$ cat src/rtl/simon_pkg.sv
// SIMON 64/96 key-schedule constants, state encoding and rotate helper.
// Latency: n/a (package only).
// Backpressure: n/a.
package simon_pkg;

    localparam int SIMON_N = 32;
    localparam int SIMON_M = 3;
    localparam int SIMON_T = 42;

    localparam logic [31:0] SIMON_C = 32'hFFFF_FFFC;

    // z_2 sequence; bit k holds z_2[k], so the LSB is consumed first.
    localparam logic [61:0] SIMON_Z2 =
        62'b11_0011011010_0111111000_1000010100_0110010010_1100000011_1011110101;

    typedef enum logic [1:0] {
        IDLE   = 2'd0,
        EXPAND = 2'd1,
        DONE   = 2'd2
    } simonState_t;

    // Rotate a key word right by a fixed amount.
    function automatic logic [SIMON_N-1:0] rotr(input logic [SIMON_N-1:0] x, input int amt);
        return (x >> amt) | (x << (SIMON_N - amt));
    endfunction

endpackage

$ cat src/rtl/simon_rk_step.sv
// One SIMON 64/96 key-schedule step: rk[i] from rk[i-1], rk[i-3] and z bit.
// Latency: purely combinational.
// Backpressure: none; output follows inputs.
module simon_rk_step
    import simon_pkg::*;
(
    input  logic [SIMON_N-1:0] rkPrev1,
    input  logic [SIMON_N-1:0] rkPrev3,
    input  logic               zBit,
    output logic [SIMON_N-1:0] rkNext
);

    // For m=3 the mixing is ROR3 ^ ROR4 of the previous word, no ROR1 term on rk[i-3].
    always_comb begin
        rkNext = SIMON_C
               ^ {{(SIMON_N-1){1'b0}}, zBit}
               ^ rkPrev3
               ^ rotr(rkPrev1, 3)
               ^ rotr(rkPrev1, 4);
    end

endmodule

$ cat src/rtl/simon_key_expander.sv
// SIMON 64/96 key expander: loads 3 master words, then generates one round key per clock into a bank.
// Latency: start edge E0, rk[3] at E1, rk[41] and done at E39; bank read port has 1-cycle latency.
// Backpressure: start is ignored while expanding; abort (priority over start) returns to IDLE any cycle.
module simon_key_expander
    import simon_pkg::*;
(
    input  logic                   clk,
    input  logic                   rst_n,
    input  logic                   start,
    input  logic                   abort,
    input  logic [SIMON_M*32-1:0]  key_in,
    output logic                   busy,
    output logic                   done,
    output logic                   keys_valid,
    input  logic [5:0]             rd_addr,
    output logic [SIMON_N-1:0]     rd_data
);

    localparam logic [5:0] LAST_IDX = 6'(SIMON_T - 1);
    localparam logic [5:0] NUM_KEYS = 6'(SIMON_T);
    localparam logic [5:0] FIRST_GEN_IDX = 6'(SIMON_M);

    simonState_t        state;
    logic [5:0]         idx;
    logic [61:0]        zReg;

    // Sliding window of the three most recent keys: winOld = rk[i-3], winNew = rk[i-1].
    logic [SIMON_N-1:0] winOld;
    logic [SIMON_N-1:0] winMid;
    logic [SIMON_N-1:0] winNew;

    logic [SIMON_N-1:0] bank [SIMON_T];

    logic [SIMON_N-1:0] rkNext;
    logic [SIMON_N-1:0] key0;
    logic [SIMON_N-1:0] key1;
    logic [SIMON_N-1:0] key2;
    logic               loadKey;
    logic               stepEn;

    assign key0 = key_in[31:0];
    assign key1 = key_in[63:32];
    assign key2 = key_in[95:64];

    // A new expansion may only begin from a quiescent state; abort always wins.
    assign loadKey = start && !abort && ((state == IDLE) || (state == DONE));
    assign stepEn  = !abort && (state == EXPAND);

    simon_rk_step u_step (
        .rkPrev1 (winNew),
        .rkPrev3 (winOld),
        .zBit    (zReg[0]),
        .rkNext  (rkNext)
    );

    // Control FSM, index counter, z sequence and key window.
    always_ff @(posedge clk or negedge rst_n) begin
        if (!rst_n) begin
            state      <= IDLE;
            busy       <= 1'b0;
            done       <= 1'b0;
            keys_valid <= 1'b0;
            idx        <= '0;
            zReg       <= SIMON_Z2;
            winOld     <= '0;
            winMid     <= '0;
            winNew     <= '0;
        end else if (abort) begin
            state      <= IDLE;
            busy       <= 1'b0;
            done       <= 1'b0;
            keys_valid <= 1'b0;
            idx        <= '0;
        end else begin
            done <= 1'b0;
            case (state)
                IDLE, DONE: begin
                    if (start) begin
                        winOld     <= key0;
                        winMid     <= key1;
                        winNew     <= key2;
                        zReg       <= SIMON_Z2;
                        idx        <= FIRST_GEN_IDX;
                        keys_valid <= 1'b0;
                        busy       <= 1'b1;
                        state      <= EXPAND;
                    end
                end
                EXPAND: begin
                    winOld <= winMid;
                    winMid <= winNew;
                    winNew <= rkNext;
                    zReg   <= zReg >> 1;
                    if (idx == LAST_IDX) begin
                        state      <= DONE;
                        busy       <= 1'b0;
                        done       <= 1'b1;
                        keys_valid <= 1'b1;
                    end else begin
                        idx <= idx + 6'd1;
                    end
                end
                default: begin
                    state <= IDLE;
                    busy  <= 1'b0;
                end
            endcase
        end
    end

    // Key bank writes: master words on load, one generated key per expand cycle.
    always_ff @(posedge clk) begin
        if (loadKey) begin
            bank[0] <= key0;
            bank[1] <= key1;
            bank[2] <= key2;
        end else if (stepEn) begin
            bank[idx] <= rkNext;
        end
    end

    // Registered read port; out-of-range addresses read as zero.
    always_ff @(posedge clk or negedge rst_n) begin
        if (!rst_n) begin
            rd_data <= '0;
        end else if (rd_addr < NUM_KEYS) begin
            rd_data <= bank[rd_addr];
        end else begin
            rd_data <= '0;
        end
    end

endmodule

$ cat config.mk
export PLATFORM = asap7
export DESIGN_NAME = simon_key_expander
export DESIGN_NICKNAME = d
export VERILOG_FILES = /design/src/rtl/simon_pkg.sv /design/src/rtl/simon_rk_step.sv /design/src/rtl/simon_key_expander.sv
export SDC_FILE = /design/constraint.sdc
export NUM_CORES = 2
export LEC_CHECK = 0
export BUFFER_PORTS_ARGS = -buffer_cell BUFx2_ASAP7_75t_R
export CORE_AREA = 1.5 1.5 59.8 60
export CORNER = TC
export DETAILED_ROUTE_END_ITERATION = 7
export DIE_AREA = 0 0 61.3 61.5
export GPL_ROUTABILITY_DRIVEN = 0
export GPL_TIMING_DRIVEN = 1
export SETUP_SLACK_MARGIN = 5.0
export SYNTH_ARGS = -nofsm -noshare
export SYNTH_HDL_FRONTEND = slang
export SYNTH_SLANG_ARGS = --single-unit
$ cat constraint.sdc
# times in ps, capacitances in fF
create_clock -name clk -period 460 [get_ports clk]
set_clock_uncertainty 10 [all_clocks]
set_input_delay 46 -clock clk [delete_from_list [all_inputs] [get_ports clk]]
set_output_delay 46 -clock clk [all_outputs]
set_load 5 [all_outputs]
* Word level (Yosys, flattened, before mapping) *
Memories as Yosys holds them, arrays and structs flattened.
Index checks and enable logic that the tools add are counted.

storage, ports and cells
  bits in registers = 201
  memory bits (writable) = 1344
  input bits = 106
  output and inout port bits = 35
  word-level logic and storage cells = 76
  memories kept = 1

operators by class
  add/subtract/negate cells = 1
  $lt $le $gt $ge = 1
  equal/unequal tests = 7
  muxes and demuxes = 36
  bitwise gates (word level) = 6
  reductions and logical operators = 14

memory list
  memory  words  width  rd ports  clocked after memory_dff  write ports  line                      source
  bank    42     32     1         0                         3            simon_key_expander.sv:32  logic [SIMON_N-1:0] bank [SIMON_T];

operators by type and width
  cell                                                   number
  one-hot mux 32 bit (2 select lines)                    3
  2-to-1 mux 32 bit                                      5
  one-hot mux 62 bit (2 select lines)                    1
  XOR 32 bit                                             3
  2-to-1 mux 62 bit                                      1
  OR 28 x 32 -> 32 bit                                   1
  OR 29 x 32 -> 32 bit                                   1
  OR reduction 32 bit                                    1
  2-to-1 mux 6 bit                                       4
  2-to-1 mux 1 bit                                       15
  one-hot mux 6 bit (2 select lines)                     1
  AND reduction 3 bit                                    3
  adder 6 x 1 -> 6 bit, second input constant            1
  == test 6 bit, second input constant                   1
  < comparator 6 bit, second input constant              1
  2-to-1 mux 2 bit                                       3
  inequality test 3 bit, second input constant           2
  one-hot mux 1 bit (2 select lines)                     2
  one-hot mux 2 bit (2 select lines)                     1
  logical AND 1 bit                                      3
  inequality test 3 x 2 -> 1 bit, second input constant  1
  nonzero test 3 bit                                     1
  == test 2 x 1 -> 1 bit, second input constant          1
  == test 2 bit, second input constant                   1
  8 further kinds                                        8

* Depth between registers and ports, before layout *
  depth in word-level cells = 7
  gate-level depth with buffers = 10
  gate-level depth less buffers = 6

* Cells and area by module *
A second synthesis with hierarchy kept.

second synthesis, totals
  cells, all modules = 7996
  area total of the unflattened synthesis = 1050.810 sq um

modules (own cells, without submodules)
  module              times used  cells an instance  area an instance (sq um)  seq. area each (sq um)
  simon_key_expander  1           7931               1039.437                  467.726
  simon_rk_step       1           65                 11.372                    0.000

* Least setup slack after synthesis *
No wires, ideal clock.

  path kind = reg-to-reg
  start point = register state[0]
  end point = memory bank[2][17]
  library setup time = 21.0 ps
  data arrival time = 309.3 ps
  required time = 429.0 ps
  path slack = 119.7 ps
  stages on the path, launching flop included = 10
  buffers on the path = 3
  clock period less this slack = 340.3 ps
  cells stage by stage = DFFASRHQNx1 INVx3 AND3x4 BUFx6f AND4x2 BUFx6f NAND2x2 BUFx3 OA211x2 AOI21x1

RTL lines
  element                   line                      source
  start: declaration        simon_key_expander.sv:23  simonState_t state;
  start signal: assignment  simon_key_expander.sv:59  state <= IDLE;
  start signal: assignment  simon_key_expander.sv:69  state <= IDLE;
  start signal: assignment  simon_key_expander.sv:86  state <= EXPAND;
  end: declaration          simon_key_expander.sv:32

==> flow_summary.yaml <==
power_and_ir_drop:
  netSwitchingFraction_pct: 34.5
  power_leakage_uw: 1.02
  pwr-share-comb_pct: 29.0
  switching_power_uw: 4020
  internal_power_uw: 7660
  irDropWorstVdd_mv: 5.87
  p_total_uw: 11700
  p_per_area_mw_per_mm2: 10300
  clockPowerShare_pct: 31.1
  share_seq_of_total_power_pct: 39.9
global_routing:
  grt_use_total_pct: 8.56
  grt_max_degree: 85
  grt_pass1_vias: 64557
  grt_overflow: 0
  grt_pass1_wl_um: 40300
floorplanning:
  dieArea_mm2: 0.00377
  die_h_um: 61.5
  initial_utilization_pct: 30.8
  pin_count: 141
  core_mm2: 0.00340
  rows: 216
  die_x_um: 61.3
finish:
  syn_to_final_growth_pct: 8.39
  seq_area_um2: 468
  multi_input_area_um2: 492
  final_layout_size_suffix_gt1_share_pct: 27.6
  antenna_cells: 0
  nets: 8477
  fill_cells: 14857
min_path:
  min_path_type: "primary input to register"
synth:
  syn-cell-area_mm2: 0.00105
  synth_ff_type: "DFFHQNx1"
  synth_comb_area_leader: "compound AO/OA/AOI/OAI gates"
  yosysTopAreaCell: "DFFHQNx1"
  synth_area_leaders: "DFFHQNx1 37%, AO21x1 10%, OA211x2 7.7%"
  synth-compound-area-share_pct: 25.0
  yosysSeqAreaShare_pct: 44.7
  yosysWarnings: 1
  async_flop_share_pct: 13.0
  synth-xor-area-share_pct: 1.01
  synth.distinct_cells: 41
  synth.avg_cell_area_um2: 0.130
  synth_top_area_share_pct: 37.4
  synth_fa_ha_area_share_pct: 0
  syn_inst: 8054
  yosys.area_share.simple_pct: 20.9
  synth_top_cells_by_count: "1344 x DFFHQNx1, 1200 x AO21x1, 879 x NAND2x1"
  yosysMostFrequentCell: "DFFHQNx1"
  ys_seq_elements: 1544
setup_path:
  arrival_ps: 529
  crit_fanout: 30
  criticalPathCategory: "register to register"
  endpoint_kind: "register"
  cp.required_ps: 542
  critPathLaunchType: "register"
sta:
  fin_crit_sh_pct: 97.1
  worst_slew_pin_slew_ps: 278
  slew_headroom_pct: 13.2
  hold_viol: 0
  max_freq_ghz: 2.24
  report.final.slew_viol_count: 0
  setup_violations: 0
  rsz0062_at_grt: "false"
  setup_tns_ps: 0
  fin_crit_ps: 447
detailed_routing:
  drtAntennaViolNets: 0
  wl_m4_um: 3160
  viasPerCell: 8.29
  drc: 0
  wl_per_cell_um: 3.09
  routedLengthm2_um: 11200
  drt_iter0_drc: 2122
  dr_total_vias: 75299
  dr.pass1.iters: 4
  drt-total-wl_um: 28100
  wl_m3_um: 13200
clocking:
  clock_path_buffers: 3
  root_buffer: "BUFx16f"
  h-tree-depth: 3
  cts_buffers: 85
  clk_latency_ps: 106
  clk_pin_slew_ps: 18
  cts_hold_buf: 390
  cts_tree: "done"
  cts.sinks: 1544
  post-cts-setup-buffers: 0
placement:
  hpwl_um: 18600
  port_buffers: 140
run:
  cap_violations: 0
outcome:
  status: "completed"
## worst max-delay path: stages, from the launching register on
cell and delay [ps]:
DFFASRHQNx1 100, INVx1 31, OR3x1 57, OR5x1 84
INVx2 36, BUFx6f 34, NOR2x1 23, AO21x1 25
## state kept, by name (all words and copies together) (netlist names), 2 cells and up
register,cells
state,2
idx,6
bank,1344
rd_data,32
zReg,62
winOld,32
winMid,32
winNew,32
## power groups by stage
stage / logic (uW) / registers [uW] / clock network [uW]
global route: 3530 / 4670 / 3750
CTS: 3370 / 4670 / 3650
global placement: 3220 / 4790 / 0
floorplan: 2540 / 4740 / 0
detailed placement: 3230 / 4790 / 0
finish: 3390 / 4660 / 3630
## stage by stage
stage               utilization [%]  hold slack (ps)  cell area, um^2  instances  worst slack, ps
CTS                            33.4            0.103             1140       9088             37.6
finish                         33.4             18.1             1140       9088             13.3
detailed placement             31.2             47.2             1060       8544             46.1
global route                   33.4             11.9             1140       9088             9.87
floorplan                         -             9.33             1060       8253              120
global placement               31.2             46.3             1060       8544             45.8
## cells by family after synthesis
logic type	after synthesis
other cells	1
xor+xnor	66
flops	1544
compound gates	2525
simple gates	2473
buf+inv	1445
## routing by layer
| layer | track usage, % | vias up | share of wire (%) |
|---|---|---|---|
| M1 | - | 27533 | - |
| M2 | 21.2 | 42640 | 40 |
| M3 | 17.0 | 4804 | 47 |
| M4 | 2.22 | 318 | 11 |
| M5 | 1.22 | 4 | 1.7 |
| M6 | 0.0308 | 0 | 0.043 |
| M7 | 0 | - | 0 |
## area by class of cell
cell class,instances,share of cell area [%]
clock buffers,133,3.95
flip-flops and latches,1544,41.2
inverters,667,2.59
clock inverters,21,0.179
tie cells,200,0.771
multi-input cells,5064,43.3
repair buffers,809,6.32
well taps,650,1.67
## path summary, 6_finish.rpt
check | depth (start not counted) | slack (ps) | end | from
min in group asynchronous | 6 | 50 | rd_data[27] | rst_n
max in group asynchronous | 6 | 279 | zReg[60] | rst_n
setup reg to reg | 7 | 13 | bank[41][7] | idx[2]
hold / removal | 6 | 18 | winMid[19] | key_in[51]
hold reg to reg | 1 | 46 | zReg[47] | zReg[48]
setup / recovery | 7 | 13 | bank[41][7] | idx[2]
## layout by cell type (no fill, tap or decap), drive strengths merged, types with 12 or more instances in the layout
master,netlist,routed
AND2,234,234
NAND2,882,882
TIEHI,1,200
OA21,301,301
OA211,690,690
AOI211,13,13
OR5,14,14
AO32,16,16
AOI22,35,35
OR2,34,34
BUF,778,942
NOR2,754,754
INV,667,687
AOI21,94,94
OAI22,31,31
DFFASRHQN,200,200
XNOR2,64,64
AO221,99,99
OR3,83,83
AO21,1200,1200
AND3,359,359
DFFHQN,1344,1344
OR4,103,103
OAI21,12,12
Power figures use the tool's default switching activity.
